This run uses the IHP SG13G2 PDK with a modified .lib file. The gates' delay, capacitance and power values were changed, so the results differ from those of the original IHP SG13G2. The other PDK files (.lef, .gds, wire RC) are unchanged.

`src/rtl/node_link_pkg.sv`:
```
// node_link_pkg: shared defaults for the node_link endpoint
package node_link_pkg;
  localparam int DATA_LEN_DEFAULT = 8;
  localparam int NUM_PORTS = 4;
  localparam int OVF_CNT_W = 8;
endpackage

```
`src/rtl/node_link_fifo.sv`:
```
// node_link_fifo: show-ahead FIFO, async active-low reset, optional write-while-full-with-pop
// Ports: din/push write side, dout/pop read side (dout is 0 when empty), full/empty status.
module node_link_fifo #(
  parameter int W = 8,
  parameter int DEPTH = 4,
  parameter bit POP_WRITE = 1'b0
) (
  input  logic         clk,
  input  logic         reset,
  input  logic [W-1:0] din,
  input  logic         push,
  input  logic         pop,
  output logic [W-1:0] dout,
  output logic         full,
  output logic         empty
);
  localparam int AW = $clog2(DEPTH);
  logic [W-1:0] mem [DEPTH];
  logic [AW:0] wr_ptr, rd_ptr;
  logic wr_en, rd_en;
  assign full = (wr_ptr[AW] != rd_ptr[AW]) && (wr_ptr[AW-1:0] == rd_ptr[AW-1:0]);
  assign empty = wr_ptr == rd_ptr;
  assign rd_en = pop && !empty;
  assign wr_en = push && (!full || (POP_WRITE && rd_en));
  // gated to zero so the head reads 0 after reset without clearing the array
  assign dout = empty ? '0 : mem[rd_ptr[AW-1:0]];
  always_ff @(posedge clk or negedge reset)
    if (!reset) begin
      wr_ptr <= '0;
      rd_ptr <= '0;
    end else begin
      if (wr_en) wr_ptr <= wr_ptr + (AW+1)'(1);
      if (rd_en) rd_ptr <= rd_ptr + (AW+1)'(1);
    end
  always_ff @(posedge clk)
    if (wr_en) mem[wr_ptr[AW-1:0]] <= din;
endmodule

```
`src/rtl/node_link.sv`:
```
// node_link: paced TX to the broadcast distributor and buffered RX with overflow flag
// Ports: tx_din/tx_valid/tx_ready local send; link_dout/link_outv to distributor;
// link_din/link_inv from distributor; rx_dout/rx_valid/rx_ready local receive;
// ovf_clr/rx_overflow drop status. Define NODE_LINK_OVF_CNT_EN to add rx_ovf_cnt.
module node_link
  import node_link_pkg::*;
#(
  parameter int data_len = DATA_LEN_DEFAULT,
  parameter int FIFO_DEPTH = 4,
  parameter int SLOT_GAP = NUM_PORTS
) (
  input  logic                 clk,
  input  logic                 reset,
  input  logic [data_len-1:0]  tx_din,
  input  logic                 tx_valid,
  output logic                 tx_ready,
  output logic [data_len-1:0]  link_dout,
  output logic                 link_outv,
  input  logic [data_len-1:0]  link_din,
  input  logic                 link_inv,
  output logic [data_len-1:0]  rx_dout,
  output logic                 rx_valid,
  input  logic                 rx_ready,
  input  logic                 ovf_clr,
`ifdef NODE_LINK_OVF_CNT_EN
  output logic [OVF_CNT_W-1:0] rx_ovf_cnt,
`endif
  output logic                 rx_overflow
);
  localparam int GW = SLOT_GAP > 1 ? $clog2(SLOT_GAP) : 1;
  logic tx_full, tx_empty, rx_full, rx_empty, tx_pop, drop;
  logic [data_len-1:0] tx_head;
  logic [GW-1:0] gap_cnt;
  assign tx_ready = !tx_full;
  assign rx_valid = !rx_empty;
  assign tx_pop = !tx_empty && gap_cnt == '0;
  // a full RX FIFO still takes the word when the head leaves on the same edge
  assign drop = link_inv && rx_full && !rx_ready;
  node_link_fifo #(.W(data_len), .DEPTH(FIFO_DEPTH), .POP_WRITE(1'b0)) u_tx (
    .clk(clk), .reset(reset), .din(tx_din), .push(tx_valid), .pop(tx_pop),
    .dout(tx_head), .full(tx_full), .empty(tx_empty)
  );
  node_link_fifo #(.W(data_len), .DEPTH(FIFO_DEPTH), .POP_WRITE(1'b1)) u_rx (
    .clk(clk), .reset(reset), .din(link_din), .push(link_inv), .pop(rx_ready),
    .dout(rx_dout), .full(rx_full), .empty(rx_empty)
  );
  always_ff @(posedge clk or negedge reset)
    if (!reset) begin
      gap_cnt <= '0;
      link_outv <= 1'b0;
      link_dout <= '0;
    end else begin
      link_outv <= tx_pop;
      if (tx_pop) link_dout <= tx_head;
      gap_cnt <= tx_pop ? GW'(SLOT_GAP - 1) : (gap_cnt != '0 ? gap_cnt - GW'(1) : gap_cnt);
    end
  always_ff @(posedge clk or negedge reset)
    if (!reset) rx_overflow <= 1'b0;
    else if (drop) rx_overflow <= 1'b1;
    else if (ovf_clr) rx_overflow <= 1'b0;
`ifdef NODE_LINK_OVF_CNT_EN
  always_ff @(posedge clk or negedge reset)
    if (!reset) rx_ovf_cnt <= '0;
    else if (drop) rx_ovf_cnt <= ovf_clr ? OVF_CNT_W'(1) : (&rx_ovf_cnt ? rx_ovf_cnt : rx_ovf_cnt + OVF_CNT_W'(1));
    else if (ovf_clr) rx_ovf_cnt <= '0;
`endif
endmodule

```
`config.mk`:
```
export PLATFORM = ihp-sg13g2
export DESIGN_NAME = node_link
export DESIGN_NICKNAME = d
export VERILOG_FILES = /design/src/rtl/node_link_pkg.sv /design/src/rtl/node_link_fifo.sv /design/src/rtl/node_link.sv
export SDC_FILE = /design/constraint.sdc
export NUM_CORES = 1
export LEC_CHECK = 0
export ABC_AREA = 1
export BUFFER_PORTS_ARGS = -buffer_cell sg13g2_buf_1
export CAP_MARGIN = 10
export CORE_AREA = 25 25 192 112
export DETAILED_ROUTE_END_ITERATION = 8
export DIE_AREA = 0 0 217 137
export LIB_FILES = /design/modified/sg13g2_stdcell_typ_1p20V_25C.lib
export PLACE_DENSITY = 0.77
export SLEW_MARGIN = 20
export SYNTH_ARGS = -nofsm -noshare
export SYNTH_HDL_FRONTEND = slang
export SYNTH_SLANG_ARGS = --single-unit
export TNS_END_PERCENT = 5
```
`constraint.sdc`:
```
create_clock -name clk -period 2.67 [get_ports clk]
set_input_delay 0.4005 -clock clk [delete_from_list [all_inputs] [get_ports clk]]
set_output_delay 0.4005 -clock clk [all_outputs]
set_load 0.01 [all_outputs]
```
`ihp-sg13g2_excerpts/config.mk`:
```
# Excerpt of ihp-sg13g2/config.mk
# The design's config.mk overrides what is set with ?=.
export DONT_USE_CELLS += \
sg13g2_lgcp_1 \
sg13g2_sighold \
sg13g2_slgcp_1 \
sg13g2_dfrbp_2
export CORE_MARGIN ?= 17.5
export PLACE_DENSITY ?= 0.65
export MIN_ROUTING_LAYER    ?= Metal2
export MAX_ROUTING_LAYER    ?= Metal5
```
`ihp-sg13g2_excerpts/tech.lef`:
```
# Excerpt of ihp-sg13g2/lef/sg13g2_tech.lef
LAYER Metal1
  TYPE ROUTING ;
  DIRECTION HORIZONTAL ;
  PITCH 0.42 ;
  WIDTH 0.16 ;
END Metal1
LAYER Metal2
  TYPE ROUTING ;
  DIRECTION VERTICAL ;
  PITCH 0.48 ;
  WIDTH 0.20 ;
END Metal2
LAYER Metal3
  TYPE ROUTING ;
  DIRECTION HORIZONTAL ;
  PITCH 0.42 ;
  WIDTH 0.20 ;
END Metal3
LAYER Metal4
  TYPE ROUTING ;
  DIRECTION VERTICAL ;
  PITCH 0.48 ;
  WIDTH 0.20 ;
END Metal4
LAYER Metal5
  TYPE ROUTING ;
  DIRECTION HORIZONTAL ;
  PITCH 0.42 ;
  WIDTH 0.20 ;
END Metal5
# Excerpt of ihp-sg13g2/lef/sg13g2_stdcell.lef
SITE CoreSite
  CLASS CORE ;
  SIZE 0.48 BY 3.78 ;
END CoreSite
```
`ihp-sg13g2_excerpts/setRC.tcl`:
```
# Excerpt of ihp-sg13g2/setRC.tcl
# kohm/um and pF/um, for estimates until the routed wires are extracted.
set_layer_rc -layer Metal2 -resistance 2.53519E-03 -capacitance 1.69121E-04
set_layer_rc -layer Metal3 -resistance 1.54329E-03 -capacitance 1.82832E-04
set_layer_rc -layer Metal4 -resistance 6.31424E-04 -capacitance 1.66454E-04
set_layer_rc -layer Metal5 -resistance 6.84051E-04 -capacitance 8.57431E-05
set_wire_rc -signal -resistance 2.07259E-03 -capacitance 1.73072E-04
set_wire_rc -clock -resistance 2.48603E-03 -capacitance 1.44812E-04
```
`ihp-sg13g2_excerpts/modified/cells.lib`:
```
/* modified .lib: these are not the original PDK's values */
/* An excerpt, not the whole library; the values are the modified ones that the flow read. Cells:
   for some kinds of gate, the type with the most instances after synthesis of the first run. It
   also covers part of the worst setup path after layout of the first run. Some of that path's arcs
   have their delay table, with only the index points near the path's slews and loads. Where several
   tables fit an arc's edges, the slowest sets its delay; tables that set no delay on this path are
   left out. The other tables are samples, cut to their first index points. Other cells, attributes
   and tables are omitted. */
/* /design/modified/sg13g2_stdcell_typ_1p20V_25C.lib (modified) */
library (sg13g2_stdcell_typ_1p20V_25C) {
  delay_model : table_lookup;
  capacitive_load_unit (1,pf);
  leakage_power_unit : "1pW";
  time_unit : "1ns";
  voltage_unit : "1V";
  input_threshold_pct_fall : 50;
  input_threshold_pct_rise : 50;
  nom_voltage : 1.2;
  output_threshold_pct_fall : 50;
  output_threshold_pct_rise : 50;
  slew_lower_threshold_pct_fall : 20;
  slew_lower_threshold_pct_rise : 20;
  slew_upper_threshold_pct_fall : 80;
  slew_upper_threshold_pct_rise : 80;
  power_lut_template (POWER_7x7ds1) {
    variable_1 : input_transition_time;
    variable_2 : total_output_net_capacitance;
  }
  lu_table_template (TIMING_DELAY_7x7ds1) {
    variable_1 : input_net_transition;
    variable_2 : total_output_net_capacitance;
  }
  power_lut_template (passive_POWER_7x1ds1) {
    variable_1 : input_transition_time;
  }
  cell (sg13g2_a21oi_1) {
    area : 9.072;
    cell_leakage_power : 168.281;
    pin (Y) {
      direction : "output";
      function : "!((A1*A2)+B1)";
      timing () {
        related_pin : "A2";
        timing_sense : negative_unate;
        timing_type : combinational;
        cell_rise (TIMING_DELAY_7x7ds1) {
          index_1 ("0.0186, 0.0966");
          index_2 ("0.001, 0.0234, 0.039");
          values ( \
            "0.0593411, 0.201367, 0.298942", \
            "0.0897745, 0.237208, 0.334935" \
          );
        }
      }
      internal_power () {
        related_pin : "B1";
        rise_power (POWER_7x7ds1) {
          index_1 ("0.0186, 0.0966");
          index_2 ("0.001, 0.0234");
          values ( \
            "0.00222683, 0.00267113", \
            "0.0021678, 0.00242401" \
          );
        }
      }
    }
    pin (A1) {
      direction : "input";
      capacitance : 0.00328517;
    }
    pin (A2) {
      direction : "input";
      capacitance : 0.00332394;
    }
    pin (B1) {
      direction : "input";
      capacitance : 0.00313734;
    }
  }
  cell (sg13g2_a22oi_1) {
    area : 10.8486;
    pin (Y) {
      direction : "output";
      function : "!((A1*A2)+(B1*B2))";
      timing () {
        related_pin : "A1";
        timing_sense : negative_unate;
        timing_type : combinational;
        when : "(A2 * B1)";
        cell_fall (TIMING_DELAY_7x7ds1) {
          index_1 ("0.0186, 0.0966");
          index_2 ("0.001, 0.0234, 0.039");
          values ( \
            "0.0480479, 0.150844, 0.220159", \
            "0.0821731, 0.196246, 0.26601" \
          );
        }
      }
    }
    pin (A1) {
      direction : "input";
      capacitance : 0.00338293;
    }
    pin (A2) {
      direction : "input";
      capacitance : 0.0033743;
    }
    pin (B1) {
      direction : "input";
      capacitance : 0.00331128;
    }
    pin (B2) {
      direction : "input";
      capacitance : 0.00328678;
    }
  }
  cell (sg13g2_and2_1) {
    area : 9.072;
    cell_leakage_power : 233.937;
    pin (X) {
      direction : "output";
      function : "(A*B)";
      timing () {
        related_pin : "A";
        timing_sense : positive_unate;
        timing_type : combinational;
        cell_rise (TIMING_DELAY_7x7ds1) {
          index_1 ("0.0186, 0.0966");
          index_2 ("0.001, 0.0234");
          values ( \
            "0.0881757, 0.179659", \
            "0.130988, 0.223766" \
          );
        }
      }
    }
    pin (A) {
      direction : "input";
      capacitance : 0.00195777;
    }
    pin (B) {
      direction : "input";
      capacitance : 0.00195281;
    }
  }
  cell (sg13g2_buf_8) {
    area : 23.5872;
    cell_leakage_power : 713.471;
    pin (X) {
      direction : "output";
      function : "A";
      timing () {
        related_pin : "A";
        timing_sense : positive_unate;
        timing_type : combinational;
        cell_rise (TIMING_DELAY_7x7ds1) {
          index_1 ("0.174, 0.3294");
          index_2 ("0.001, 0.1872");
          values ( \
            "0.224724, 0.369086", \
            "0.292304, 0.445145" \
          );
        }
      }
      internal_power () {
        related_pin : "A";
        rise_power (POWER_7x7ds1) {
          index_1 ("0.0186, 0.0966");
          index_2 ("0.001, 0.1872");
          values ( \
            "0.0217745, 0.0242649", \
            "0.0213456, 0.0230688" \
          );
        }
      }
    }
    pin (A) {
      direction : "input";
      capacitance : 0.00745223;
    }
  }
  cell (sg13g2_dfrbpq_1) {
    area : 48.9888;
    cell_leakage_power : 479.885;
    pin (Q) {
      direction : "output";
      function : "IQ";
    }
    pin (CLK) {
      direction : "input";
      capacitance : 0.00229883;
      internal_power () {
        rise_power (passive_POWER_7x1ds1) {
          index_1 ("0.0186, 0.0966, 0.174");
          values ( \
            "0.00983165, 0.00948784, 0.00951134" \
          );
        }
      }
    }
    pin (D) {
      direction : "input";
      capacitance : 0.00117828;
    }
    pin (RESET_B) {
      direction : "input";
      capacitance : 0.00422193;
    }
    ff (IQ,IQN) {
      clear : "RESET_B'";
      clocked_on : "CLK";
      next_state : "D";
    }
  }
  cell (sg13g2_dfrbpq_2) {
    area : 50.8032;
    pin (Q) {
      direction : "output";
      function : "IQ";
      timing () {
        related_pin : "CLK";
        timing_sense : non_unate;
        timing_type : rising_edge;
        cell_fall (TIMING_DELAY_7x7ds1) {
          index_1 ("0.0186, 0.0966");
          index_2 ("0.001, 0.0468");
          values ( \
            "0.218503, 0.300211", \
            "0.267729, 0.349343" \
          );
        }
      }
    }
    pin (CLK) {
      direction : "input";
      capacitance : 0.00230662;
    }
    pin (D) {
      direction : "input";
      capacitance : 0.00118132;
    }
    pin (RESET_B) {
      direction : "input";
      capacitance : 0.0042585;
    }
    ff (IQ,IQN) {
      clear : "RESET_B'";
      clocked_on : "CLK";
      next_state : "D";
    }
  }
  cell (sg13g2_inv_1) {
    area : 5.4432;
    cell_leakage_power : 52.9227;
    pin (Y) {
      direction : "output";
      function : "!(A)";
      timing () {
        related_pin : "A";
        timing_sense : negative_unate;
        timing_type : combinational;
        cell_rise (TIMING_DELAY_7x7ds1) {
          index_1 ("0.0186, 0.0966");
          index_2 ("0.001, 0.0234");
          values ( \
            "0.0283793, 0.117158", \
            "0.0549701, 0.175783" \
          );
        }
      }
    }
    pin (A) {
      direction : "input";
      capacitance : 0.00232263;
    }
  }
  cell (sg13g2_nand2_1) {
    area : 7.2576;
    cell_leakage_power : 90.9951;
    pin (Y) {
      direction : "output";
      function : "!(A*B)";
      timing () {
        related_pin : "A";
        timing_sense : negative_unate;
        timing_type : combinational;
        cell_rise (TIMING_DELAY_7x7ds1) {
          index_1 ("0.0186, 0.0966, 0.174");
          index_2 ("0.001, 0.0234");
          values ( \
            "0.0411196, 0.157217", \
            "0.0791071, 0.234419", \
            "0.0980645, 0.295587" \
          );
        }
      }
    }
    pin (A) {
      direction : "input";
      capacitance : 0.0026262;
    }
    pin (B) {
      direction : "input";
      capacitance : 0.00271009;
    }
  }
  cell (sg13g2_nor2_2) {
    area : 10.8864;
    cell_leakage_power : 278.646;
    pin (Y) {
      direction : "output";
      function : "!(A+B)";
      timing () {
        related_pin : "B";
        timing_sense : negative_unate;
        timing_type : combinational;
        cell_rise (TIMING_DELAY_7x7ds1) {
          index_1 ("0.0966, 0.174");
          index_2 ("0.001, 0.0234");
          values ( \
            "0.104717, 0.270481", \
            "0.126156, 0.328074" \
          );
        }
      }
    }
    pin (A) {
      direction : "input";
      capacitance : 0.00626759;
    }
    pin (B) {
      direction : "input";
      capacitance : 0.00605267;
    }
  }
  cell (sg13g2_o21ai_1) {
    area : 9.072;
    cell_leakage_power : 112.71;
    pin (Y) {
      direction : "output";
      function : "!((A1+A2)*B1)";
      timing () {
        related_pin : "A1";
        timing_sense : negative_unate;
        timing_type : combinational;
        cell_rise (TIMING_DELAY_7x7ds1) {
          index_1 ("0.0186, 0.0966");
          index_2 ("0.001, 0.0234, 0.039");
          values ( \
            "0.110288, 0.368985, 0.546124", \
            "0.157325, 0.422453, 0.600059" \
          );
        }
      }
    }
    pin (A1) {
      direction : "input";
      capacitance : 0.00367499;
    }
    pin (A2) {
      direction : "input";
      capacitance : 0.00364125;
    }
    pin (B1) {
      direction : "input";
      capacitance : 0.0034985;
    }
  }
  cell (sg13g2_or2_1) {
    area : 9.072;
    cell_leakage_power : 135.576;
    pin (X) {
      direction : "output";
      function : "(A+B)";
      timing () {
        related_pin : "A";
        timing_sense : positive_unate;
        timing_type : combinational;
        cell_rise (TIMING_DELAY_7x7ds1) {
          index_1 ("0.0186, 0.0966");
          index_2 ("0.001, 0.0234");
          values ( \
            "0.0749677, 0.162714", \
            "0.124395, 0.212837" \
          );
        }
      }
    }
    pin (A) {
      direction : "input";
      capacitance : 0.00278969;
    }
    pin (B) {
      direction : "input";
      capacitance : 0.00259575;
    }
  }
  cell (sg13g2_tiehi) {
    area : 7.2576;
    cell_leakage_power : 83.0345;
    pin (L_HI) {
      direction : "output";
      function : "1";
    }
  }
  cell (sg13g2_xnor2_1) {
    area : 14.5152;
    cell_leakage_power : 259.04;
    pin (Y) {
      direction : "output";
      function : "!(A^B)";
      timing () {
        related_pin : "A";
        timing_sense : non_unate;
        timing_type : combinational;
        cell_rise (TIMING_DELAY_7x7ds1) {
          index_1 ("0.0186, 0.0966, 0.174");
          index_2 ("0.001, 0.0234, 0.039");
          values ( \
            "0.0587478, 0.201328, 0.298455", \
            "0.0884928, 0.23607, 0.333589", \
            "0.106971, 0.266076, 0.364438" \
          );
        }
      }
    }
    pin (A) {
      direction : "input";
      capacitance : 0.00427256;
    }
    pin (B) {
      direction : "input";
      capacitance : 0.00386712;
    }
  }
}
```
(results with the modified .lib)
## Cells and area after synthesis of the first run, for the excerpt's cell types

Instances and area:

| cell | number | area of all instances (µm²) |
|---|---|---|
| a21oi_1 | 157 | 1,424.3 |
| dfrbpq_1 | 88 | 4,311.0 |
| inv_1 | 33 | 179.6 |
| nand2_1 | 21 | 152.4 |
| buf_8 | 15 | 353.8 |
| xnor2_1 | 14 | 203.2 |
| nor2_2 | 12 | 130.6 |
| and2_1 | 12 | 108.9 |
| a22oi_1 | 9 | 97.6 |
| o21ai_1 | 2 | 18.1 |
| or2_1 | 1 | 9.1 |
| tiehi | 1 | 7.3 |
| other types (12) | 55 | 553.4 |
| total | 420 | 7,549.4 |

## Worst setup path after layout of the first run, arc by arc

With extracted wires. A load is pins plus wire; the timer also models wire resistance, so a delay can differ from the table's value at that load.

| launch | value |
|---|---|
| path kind | reg-to-output |
| launch clock arrival | 0.5879 ns |

Arcs:

| cell | pins | edges | wire delay to the input (ns) | input slew (ns) | load (pF) | arc delay (ns) |
|---|---|---|---|---|---|---|
| dfrbpq_2 | CLK -> Q | rise -> fall | 0.0000 | 0.0629 | 0.0276 | 0.2936 |
| buf_2 | A -> X | fall -> fall | 0.0003 | 0.0716 | 0.0311 | 0.2407 |
| nor2_2 | B -> Y | fall -> rise | 0.0002 | 0.1144 | 0.0202 | 0.2584 |
| buf_8 | A -> X | rise -> rise | 0.0003 | 0.2261 | 0.0338 | 0.2730 |
| a22oi_1 | A1 -> Y | rise -> fall | 0.0005 | 0.0733 | 0.0038 | 0.0859 |
| a21oi_1 | A2 -> Y | fall -> rise | 0.0000 | 0.0658 | 0.0068 | 0.1154 |
| buf_1 | A -> X | rise -> rise | 0.0001 | 0.1148 | 0.0163 | 0.2529 |

| end of the path | value |
|---|---|
| data arrival time | 2.1097 ns |
| required time | 2.2695 ns |
| slack | 0.1598 ns |

(results with the modified .lib)
==> results of run 1 <==
[repair_timing]
item                                    4_1_cts  5_1_grt
endpoints found under the setup margin        4        8
cloned                                        0        0
resized for setup                             0        7
setup buffers                                 1        7
pin swaps                                     1        2
hold buffers                                  0        0
[worst max-delay path: stages, from the launching register on]
cell      delay, ns
dfrbpq_2       0.29
buf_2          0.24
nor2_2         0.26
buf_8          0.27
a22oi_1        0.09
a21oi_1        0.12
buf_1          0.25
[synthesized netlist by cell type (all sizes together), types with 2 or more instances]
master  instances  share of area [%]
a21oi         159                 19
dfrbpq         88                 57
inv            33                2.4
buf            21                5.4
nand2          21                2.0
nor2           21                2.6
nand2b         18                2.2
xnor2          14                2.7
and2           13                1.6
a22oi           9                1.3
a221oi          8                1.5
nand3           8               0.96
o21ai           2               0.24
[flip-flops by register name, summed over array words and instances, names as in the netlist, 2 cells and up]
register,flops
u_tx.wr_ptr,3
u_rx.mem,32
link_dout,8
u_tx.mem,32
u_rx.rd_ptr,3
gap_cnt,2
u_tx.rd_ptr,3
u_rx.wr_ptr,3
[power by group through the flow]
stage          registers [mW]  logic (mW)  clock network (mW)
6_report                 2.60        1.58               0.913
5_1_grt                  2.65        1.79               0.987
4_1_cts                  2.60        1.55               0.936
3_5_place_dp             2.63        1.53                   0
3_3_place_gp             2.61        1.49                   0
2_1_floorplan            2.56        1.14                   0
[area by class of cell]
class	instances	area share, %
inverter	33	2.025
clock inverter	8	0.4813
sequential	88	47.66
tie	64	5.133
multi-input combinational	277	29.20
timing repair buffer	87	7.219
clock buffer	17	8.282
[per-layer routing]
layer   track usage (%)  vias to the layer above
Metal5                0                        -
Metal2            15.92                     1562
Metal1                -                     1752
Metal4                0                        0
Metal3            9.726                       71
[how the worst max path moves through the flow]
stage                    from             end  slack (ns)  cells after the start
5_1_grt        u_rx.rd_ptr[0]      rx_dout[2]       -0.05                      6
4_1_cts        u_rx.rd_ptr[0]      rx_dout[2]       -0.02                      5
3_3_place_gp         rx_ready  u_rx.mem[3][3]        0.66                      8
3_5_place_dp   u_rx.rd_ptr[0]      rx_dout[6]        0.57                      6
6_report       u_rx.rd_ptr[0]      rx_dout[0]        0.16                      6
2_1_floorplan  u_rx.rd_ptr[0]      rx_dout[0]        1.14                      4
[kinds of logic after synthesis]
family / count (synthesis) / synth area share, %
buf+inv: 54 / 7.811
xor+xnor: 15 / 2.884
simple gates: 83 / 9.614
other cells: 1 / 0.09614
compound gates: 179 / 22.49
flops: 88 / 57.10
==> results.txt, run 1 <==
f_max = 0.3984 GHz
max-fanout violation count = 1
initial DRC count = 228
# fillers = 665
# H-tree levels = 4
number of global-route vias before repair = 3425
gp weighted congestion = 0.4922
number of diodes = 0
Hold WS = 0.1031 ns
worst vdd ir = 0.008799 V
Hold Path Class = in -> reg
WL per Instance = 24.36 um
Core Util, Final = 65.33%
post-synthesis cell area = 7550 um^2
IO Pins = 42
CP max FO = 7
Internal = 3.458 mW
Hold EP = rx_overflow
Setup CP Type = reg -> out
syn_area_per_cell = 17.98 um^2
die height = 137 um
CP Data Required Time = 2.27 ns
post-synthesis cell type count = 24
Num CTS Buffers = 17
Clk pwr share = 17.9%
Area Growth Syn to Fin = 19.85%
Metal3 WL = 5868 um
CTS sink count = 88
die area = 29730 um^2
antenna violation net count after detailed routing = 0
1st-pass router iterations = 4
Metal4 routed WL = 322 um
total gr overflow = 0
CP Launch Type = flop
CTS tree = built
Tot GR Track Use = 6.245%
Post-Layout Cell Count = 574
NetSw = 1.642 mW
Pwr Density = 563.7 nW/um^2
later-pin clock latency in the skew report = 0.59 ns
final net count = 590
Post-Syn Instances = 420
FF-to-FF Start = u_tx.rd_ptr[0]
number of core rows = 22
Clock Tree Buf Depth = 2
Tcrit/Tclk final = 94.02%
commonest non-fill, non-tap cells in the layout = a21oi_1 (157), dfrbpq_1 (87), buf_1 (83)
reg2reg end = link_dout[2]
design area = 9048 um^2
pin count of the biggest net entering global routing = 17
setup TNS = 0 ns
IO buf count = 41
Worst setup EP type = output pin
Worst Hold Launch = link_inv
commonest non-fill, non-tap cell in the layout = a21oi_1
core area = 13850 um^2
setup ws final = 0.1598 ns
Reg power frac = 51.0%
max-cap violation count = 0
status = finished, violations left
final setup fails = 0
Taps Inserted = 0
fraction of the yosys area taken by sequential cells = 57.10%
leakage power = 482.3 nW
crit path DAT = 2.11 ns
reg2reg path depth = 7
Vias = 3385
total wire length = 13980 um
Metal2 WL = 7792 um
Placement Setup Slack = 0.5710 ns
top_reg_cell synth = dfrbpq_1
Logic pwr share = 31.1%
Post-DP HPWL = 10230 um
failing checks = fanout limit
Fin. Hold Viols = 0
global-route wire length before repair = 21770 um
DP Area = 8170 um^2
highest routed layer = Metal4
DRC = 0
share of post-route cells with drive strength above 1 = 6.969%
Setup Skew = 0.009680 ns
storage element area = 4313 um^2
Worst-Margin Slew = 0.4490 ns
clk root buf = buf_8
Initial Utilization = 54.51%
Yosys reg bits = 88
Placed Instances = 541
Rel. slew slack = 82.09%
Switching Fraction = 32.20%
Ys Warns = 1
clk slew on worst S/H paths = 0.06 ns
fin crit period = 2.510 ns
reg2reg setup slack = 0.59 ns
area occupied by multi-input gates = 2642 um^2
total power = 5.100 mW
drt via density = 5.897
die width = 217 um
max-slew violations = 0
hold-critical path depth = 3
initial antenna violation count = 0
No activity file was read; power rests on OpenSTA's default activity.
==> run 2, diff against run 1 <==
--- a/config.mk
+++ b/config.mk
@@ -13,6 +13,7 @@
 export DIE_AREA = 0 0 217 137
 export LIB_FILES = /design/modified/sg13g2_stdcell_typ_1p20V_25C.lib
 export PLACE_DENSITY = 0.77
+export RECOVER_POWER = 50
 export SLEW_MARGIN = 20
 export SYNTH_ARGS = -nofsm -noshare
 export SYNTH_HDL_FRONTEND = slang
(results with the modified .lib)
==> results.txt, run 2 (synthesis results as in run 1) <==
crit-path max cell delay = 0.29 ns
Tot GR Track Use = 6.245%
initial antenna violation count = 0
IO buf count = 41
CTS sink count = 88
reg2reg setup slack = 0.59 ns
share of post-route cells with drive strength above 1 = 6.620%
gp weighted congestion = 0.4922
number of global-route vias before repair = 3425
total power = 5.095 mW
final setup fails = 0
DRC = 0
CTS tree = built
# fillers = 665
WL per Instance = 24.36 um
max-fanout violation count = 1
Num CTS Buffers = 17
clk slew on worst S/H paths = 0.06 ns
setup ws final = 0.1598 ns
slowest stage cell, crit path = dfrbpq_2
Vias = 3385
die height = 137 um
commonest non-fill, non-tap cell in the layout = a21oi_1
Area Growth Syn to Fin = 19.75%
CP max FO = 7
Setup Skew = 0.009689 ns
Tcrit/Tclk final = 94.02%
Top delay family on crit path = buffers and inverters
antenna violation net count after detailed routing = 0
core area = 13850 um^2
Post-DP HPWL = 10230 um
die width = 217 um
# H-tree levels = 4
Hold Path Class = in -> reg
crit path DAT = 2.11 ns
initial DRC count = 228
Hold WS = 0.09897 ns
total gr overflow = 0
Fin. Hold Viols = 0
area occupied by multi-input gates = 2635 um^2
drt via density = 5.897
fin crit period = 2.510 ns
IO Pins = 42
worst vdd ir = 0.008643 V
CP Data Required Time = 2.27 ns
status = finished, violations left
Post-Layout Cell Count = 574
Placed Instances = 541
Setup CP Type = reg -> out
storage element area = 4313 um^2
leakage power = 483.1 nW
crit-path cells = buf_2, nor2_2, buf_8, a22oi_1, a21oi_1, buf_1
Worst-Margin Slew = 0.4490 ns
clk root buf = buf_8
Initial Utilization = 54.51%
commonest non-fill, non-tap cells in the layout = a21oi_1 (158), dfrbpq_1 (87), buf_1 (83)
max-cap violation count = 0
Worst Path Buf+Inv = 3
CP Launch Type = flop
number of diodes = 0
Taps Inserted = 0
Worst setup EP type = output pin
number of core rows = 22
pin count of the biggest net entering global routing = 17
die area = 29730 um^2
1st-pass router iterations = 4
Rel. slew slack = 82.09%
max-slew violations = 0
design area = 9041 um^2
final net count = 590
Clock Tree Buf Depth = 2
f_max = 0.3984 GHz
Pwr Density = 563.5 nW/um^2
total wire length = 13980 um
failing checks = fanout limit
global-route wire length before repair = 21770 um
Placement Setup Slack = 0.5710 ns
later-pin clock latency in the skew report = 0.59 ns
DP Area = 8170 um^2
==> run 2: cell count changes in the layout (fill, tap and decap cells not counted) <==
cell / change
a21oi_2: -1
and2_1: +1
a21oi_1: +1
and2_2: -1
==> run 2: repair_timing <==
item                                    in CTS  in global routing
hold buffers                                 0                  0
resized for setup                            0                  7
endpoints found under the setup margin       4                  8
pin swaps                                    1                  2
setup buffers                                1                  7
hold endpoints to repair                     0                  0
==> run 2: worst paths after layout <==
| kind | start | cells after the start | end |
|---|---|---|---|
| worst max-delay path | u_rx.rd_ptr[0] | 6 | rx_dout[0] |
| worst min-delay path | link_inv | 3 | rx_overflow |
| worst max register to register | u_rx.wr_ptr[0] | 7 | u_rx.mem[2][6] |
| worst min register to register | gap_cnt[0] | 1 | gap_cnt[0] |
| max in group asynchronous | reset | 2 | link_dout[1] |
| min in group asynchronous | reset | 1 | u_tx.rd_ptr[0] |
==> run 2: final cells by class <==
cell class	count	area share (%)
inverter	33	2.027
clock inverter	8	0.4816
multi-input combinational	277	29.14
sequential	88	47.70
clock buffer	17	8.288
tie	64	5.137
timing repair buffer	87	7.225
==> run 2: where the power goes <==
group | internal, mW | switching [mW] | total, mW
clock | 0.550 | 0.362 | 0.913
sequential | 2.36 | 0.246 | 2.60
combinational | 0.547 | 1.03 | 1.58
==> run 2: layer usage <==
metal	vias up	routed length [um]	share of wire, %	track usage, %
Metal1	1752	-	-	-
Metal2	1562	7791	56	15.92
Metal3	71	5870	42	9.726
Metal4	0	322	2.3	0
Metal5	-	0	0	0
==> run 2: worst reg2reg max path: stages (launching register included) <==
cell and delay [ns]:
dfrbpq_1 0.31, xnor2_1 0.13, and2_1 0.15, a21oi_1 0.30
buf_1 0.36, buf_1 0.41, a21oi_1 0.16, a21oi_1 0.10
==> run 2: per-stage QoR <==
stage	utilization [%]	TNS [ns]
final	65.27	0
after global routing	65.27	-0.1450
after CTS	64.78	-0.01830
after detailed placement	58.99	0
after global placement	58.99	0
after floorplan	-	0
==> run 3, diff against run 2 <==
--- a/config.mk
+++ b/config.mk
@@ -8,14 +8,16 @@
 export ABC_AREA = 1
 export BUFFER_PORTS_ARGS = -buffer_cell sg13g2_buf_1
 export CAP_MARGIN = 10
-export CORE_AREA = 25 25 192 112
+export CORE_AREA = 25 25 195 114
 export DETAILED_ROUTE_END_ITERATION = 8
-export DIE_AREA = 0 0 217 137
+export DIE_AREA = 0 0 220 139
 export LIB_FILES = /design/modified/sg13g2_stdcell_typ_1p20V_25C.lib
-export PLACE_DENSITY = 0.77
-export RECOVER_POWER = 50
+export PLACE_DENSITY = 0.76
+export RECOVER_POWER = 100
+export SKIP_LAST_GASP = 1
 export SLEW_MARGIN = 20
 export SYNTH_ARGS = -nofsm -noshare
 export SYNTH_HDL_FRONTEND = slang
+export SYNTH_HIERARCHICAL = 1
 export SYNTH_SLANG_ARGS = --single-unit
 export TNS_END_PERCENT = 5
(results with the modified .lib)
==> results.txt, run 3 <==
syn_area_per_cell = 17.38 um^2
1st-pass router iterations = 4
final setup fails = 0
IO buf count = 41
post-synthesis cell area = 7804 um^2
status = finished, violations left
worst vdd ir = 0.009915 V
IO Pins = 42
max-fanout violation count = 1
top post-synthesis cells by area = dfrbpq_1 (55%), a21oi_1 (20%), buf_8 (4.8%), nand2b_1 (3.7%), inv_1 (3.1%)
Tcrit/Tclk final = 95.51%
hold-critical path depth = 4
Pwr Density = 573.8 nW/um^2
top post-synthesis cells by count = a21oi_1 (169), dfrbpq_1 (88), inv_1 (45)
top_reg_cell synth = dfrbpq_1
CP Data Required Time = 2.27 ns
max-slew violations = 0
Worst setup EP type = output pin
global-route wire length before repair = 24750 um
Hold WS = 0.1230 ns
Area Growth Syn to Fin = 18.95%
Clock Tree Buf Depth = 2
critical path launch point = u_rx/rd_ptr[0]
CP Launch Type = flop
CP max FO = 7
reg2reg setup slack = 0.55 ns
fraction of the yosys area taken by sequential cells = 55.25%
FF-to-FF Start = u_tx/rd_ptr[0]
WL per Instance = 26.30 um
number of diodes = 0
Yosys top cell area share = 55.25%
Rel. slew slack = 67.48%
Worst Path Buf+Inv = 3
gp weighted congestion = 0.5076
Hold EP = rx_overflow
f_max = 0.3921 GHz
die height = 139 um
area leader, netlist = dfrbpq_1
Post-Syn Instances = 449
leakage power = 525.9 nW
pin count of the biggest net entering global routing = 17
max-cap violation count = 0
storage element area = 4313 um^2
number of global-route vias before repair = 3723
Setup Skew = 0.004932 ns
# H-tree levels = 4
hold_buf cts = 0
Post-DP HPWL = 12340 um
crit path DAT = 2.15 ns
Vias = 3558
share of post-route cells with drive strength above 1 = 6.965%
crit-path cells = inv_2, nor2_2, buf_8, a22oi_1, a21oi_1, buf_1
Fin. Hold Viols = 0
Initial Utilization = 52.97%
setup TNS = 0 ns
DRC = 0
top-count cell post-synth = a21oi_1
post-synthesis cell type count = 25
clk root buf = buf_8
Setup CP Type = reg -> out
core area = 14730 um^2
clk slew on worst S/H paths = 0.06 ns
drt via density = 5.900
later-pin clock latency in the skew report = 0.59 ns
number of core rows = 23
Ys Warns = 5
final net count = 619
CTS sink count = 88
# fillers = 771
Worst-Margin Slew = 0.8155 ns
commonest non-fill, non-tap cell in the layout = a21oi_1
die width = 220 um
Num CTS Buffers = 17
RSZ-0062 raised after global routing = no
total wire length = 15860 um
Top delay family on crit path = buffers and inverters
reg2reg path depth = 7
area occupied by multi-input gates = 2752 um^2
commonest non-fill, non-tap cells in the layout = a21oi_1 (171), dfrbpq_1 (87), buf_1 (81)
Tot GR Track Use = 7.141%
Yosys reg bits = 88
slowest stage cell, crit path = nor2_2
initial antenna violation count = 0
total gr overflow = 0
Hold Path Class = in -> reg
die area = 30580 um^2
failing checks = fanout limit
fin crit period = 2.550 ns
antenna violation net count after detailed routing = 0
CTS tree = built
crit-path max cell delay = 0.34 ns
Taps Inserted = 0
Worst Hold Launch = ovf_clr
reg2reg end = u_tx/mem[1][2]
initial DRC count = 248
-- run 3: cell count changes in the layout (fill, tap and decap cells not counted), moves of 5 or more --
| cell | change |
|---|---|
| nand3_1 | +8 |
| a22oi_1 | +8 |
| nor2_1 | -5 |
| nand2b_1 | +14 |
| a221oi_1 | -8 |
| inv_1 | +12 |
| a21oi_1 | +13 |
| nand2_1 | -18 |
-- run 3: kinds of logic after synthesis --
| family | after synthesis | synth area share (%) |
|---|---|---|
| AO/OA/AOI/OAI | 191 | 22.78 |
| XOR/XNOR | 15 | 2.790 |
| buffers and inverters | 70 | 9.068 |
| flip-flops | 88 | 55.25 |
| other | 2 | 0.1860 |
| AND/OR/NAND/NOR | 83 | 9.929 |
-- run 3: where the power goes --
group          switching, mW  internal (mW)
logic                   1.19          0.612
registers              0.260           2.35
clock network          0.365          0.550
total                   1.81           3.51
-- run 3: metrics by stage --
stage | setup slack, ns | utilization [%] | power [mW] | cells | area [um^2]
after floorplan | 0.6806 | - | 3.811 | 511 | 8254
after global placement | 0.5688 | 57.32 | 4.302 | 574 | 8444
after detailed placement | 0.4676 | 57.32 | 4.376 | 574 | 8444
after CTS | 0.06009 | 63.06 | 5.317 | 603 | 9290
after global routing | 0.01688 | 63.01 | 5.680 | 603 | 9282
final | 0.1198 | 63.01 | 5.326 | 603 | 9282
-- run 3: worst register-to-register path: cells and delay by family, from the launching register on --
| family | cells | stage delay, ns |
|---|---|---|
| flip-flops | 1 | 0.31 |
| AND/OR/NAND/NOR | 1 | 0.18 |
| XOR/XNOR | 1 | 0.13 |
| buffers and inverters | 2 | 0.80 |
| AO/OA/AOI/OAI | 3 | 0.53 |
-- run 3: worst max path at each step --
| stage | end | slack [ns] | cells past startpoint |
|---|---|---|---|
| global route | rx_dout[6] | 0.02 | 6 |
| CTS | rx_dout[6] | 0.06 | 6 |
| global placement | rx_dout[4] | 0.57 | 6 |
| finish | rx_dout[7] | 0.12 | 6 |
| floorplan | u_tx/rd_ptr[2] | 0.68 | 11 |
| detailed placement | rx_dout[6] | 0.47 | 6 |
-- run 3: final cells by class --
| cell class | count | share of cell area (%) |
|---|---|---|
| inverter | 50 | 3.264 |
| clock buffer | 17 | 8.073 |
| timing repair buffer | 87 | 7.076 |
| tie | 64 | 5.004 |
| sequential | 88 | 46.46 |
| clock inverter | 8 | 0.4691 |
| multi-input combinational | 289 | 29.65 |
-- run 3: per-layer routing --
metal   up-vias  share of wire (%)  global-route usage [%]  wire (um)
Metal1     1839                  -                       -          -
Metal2     1647                 43                   14.64       6870
Metal3       72                 55                   13.87       8690
Metal4        0                1.9                 0.05762        295
Metal5        -                  0                       0          0
-- run 3: what timing repair did --
item	in CTS	in global routing
setup endpoints to repair	5	8
pin swaps	2	1
gates resized for setup	4	6
setup buffers	4	0
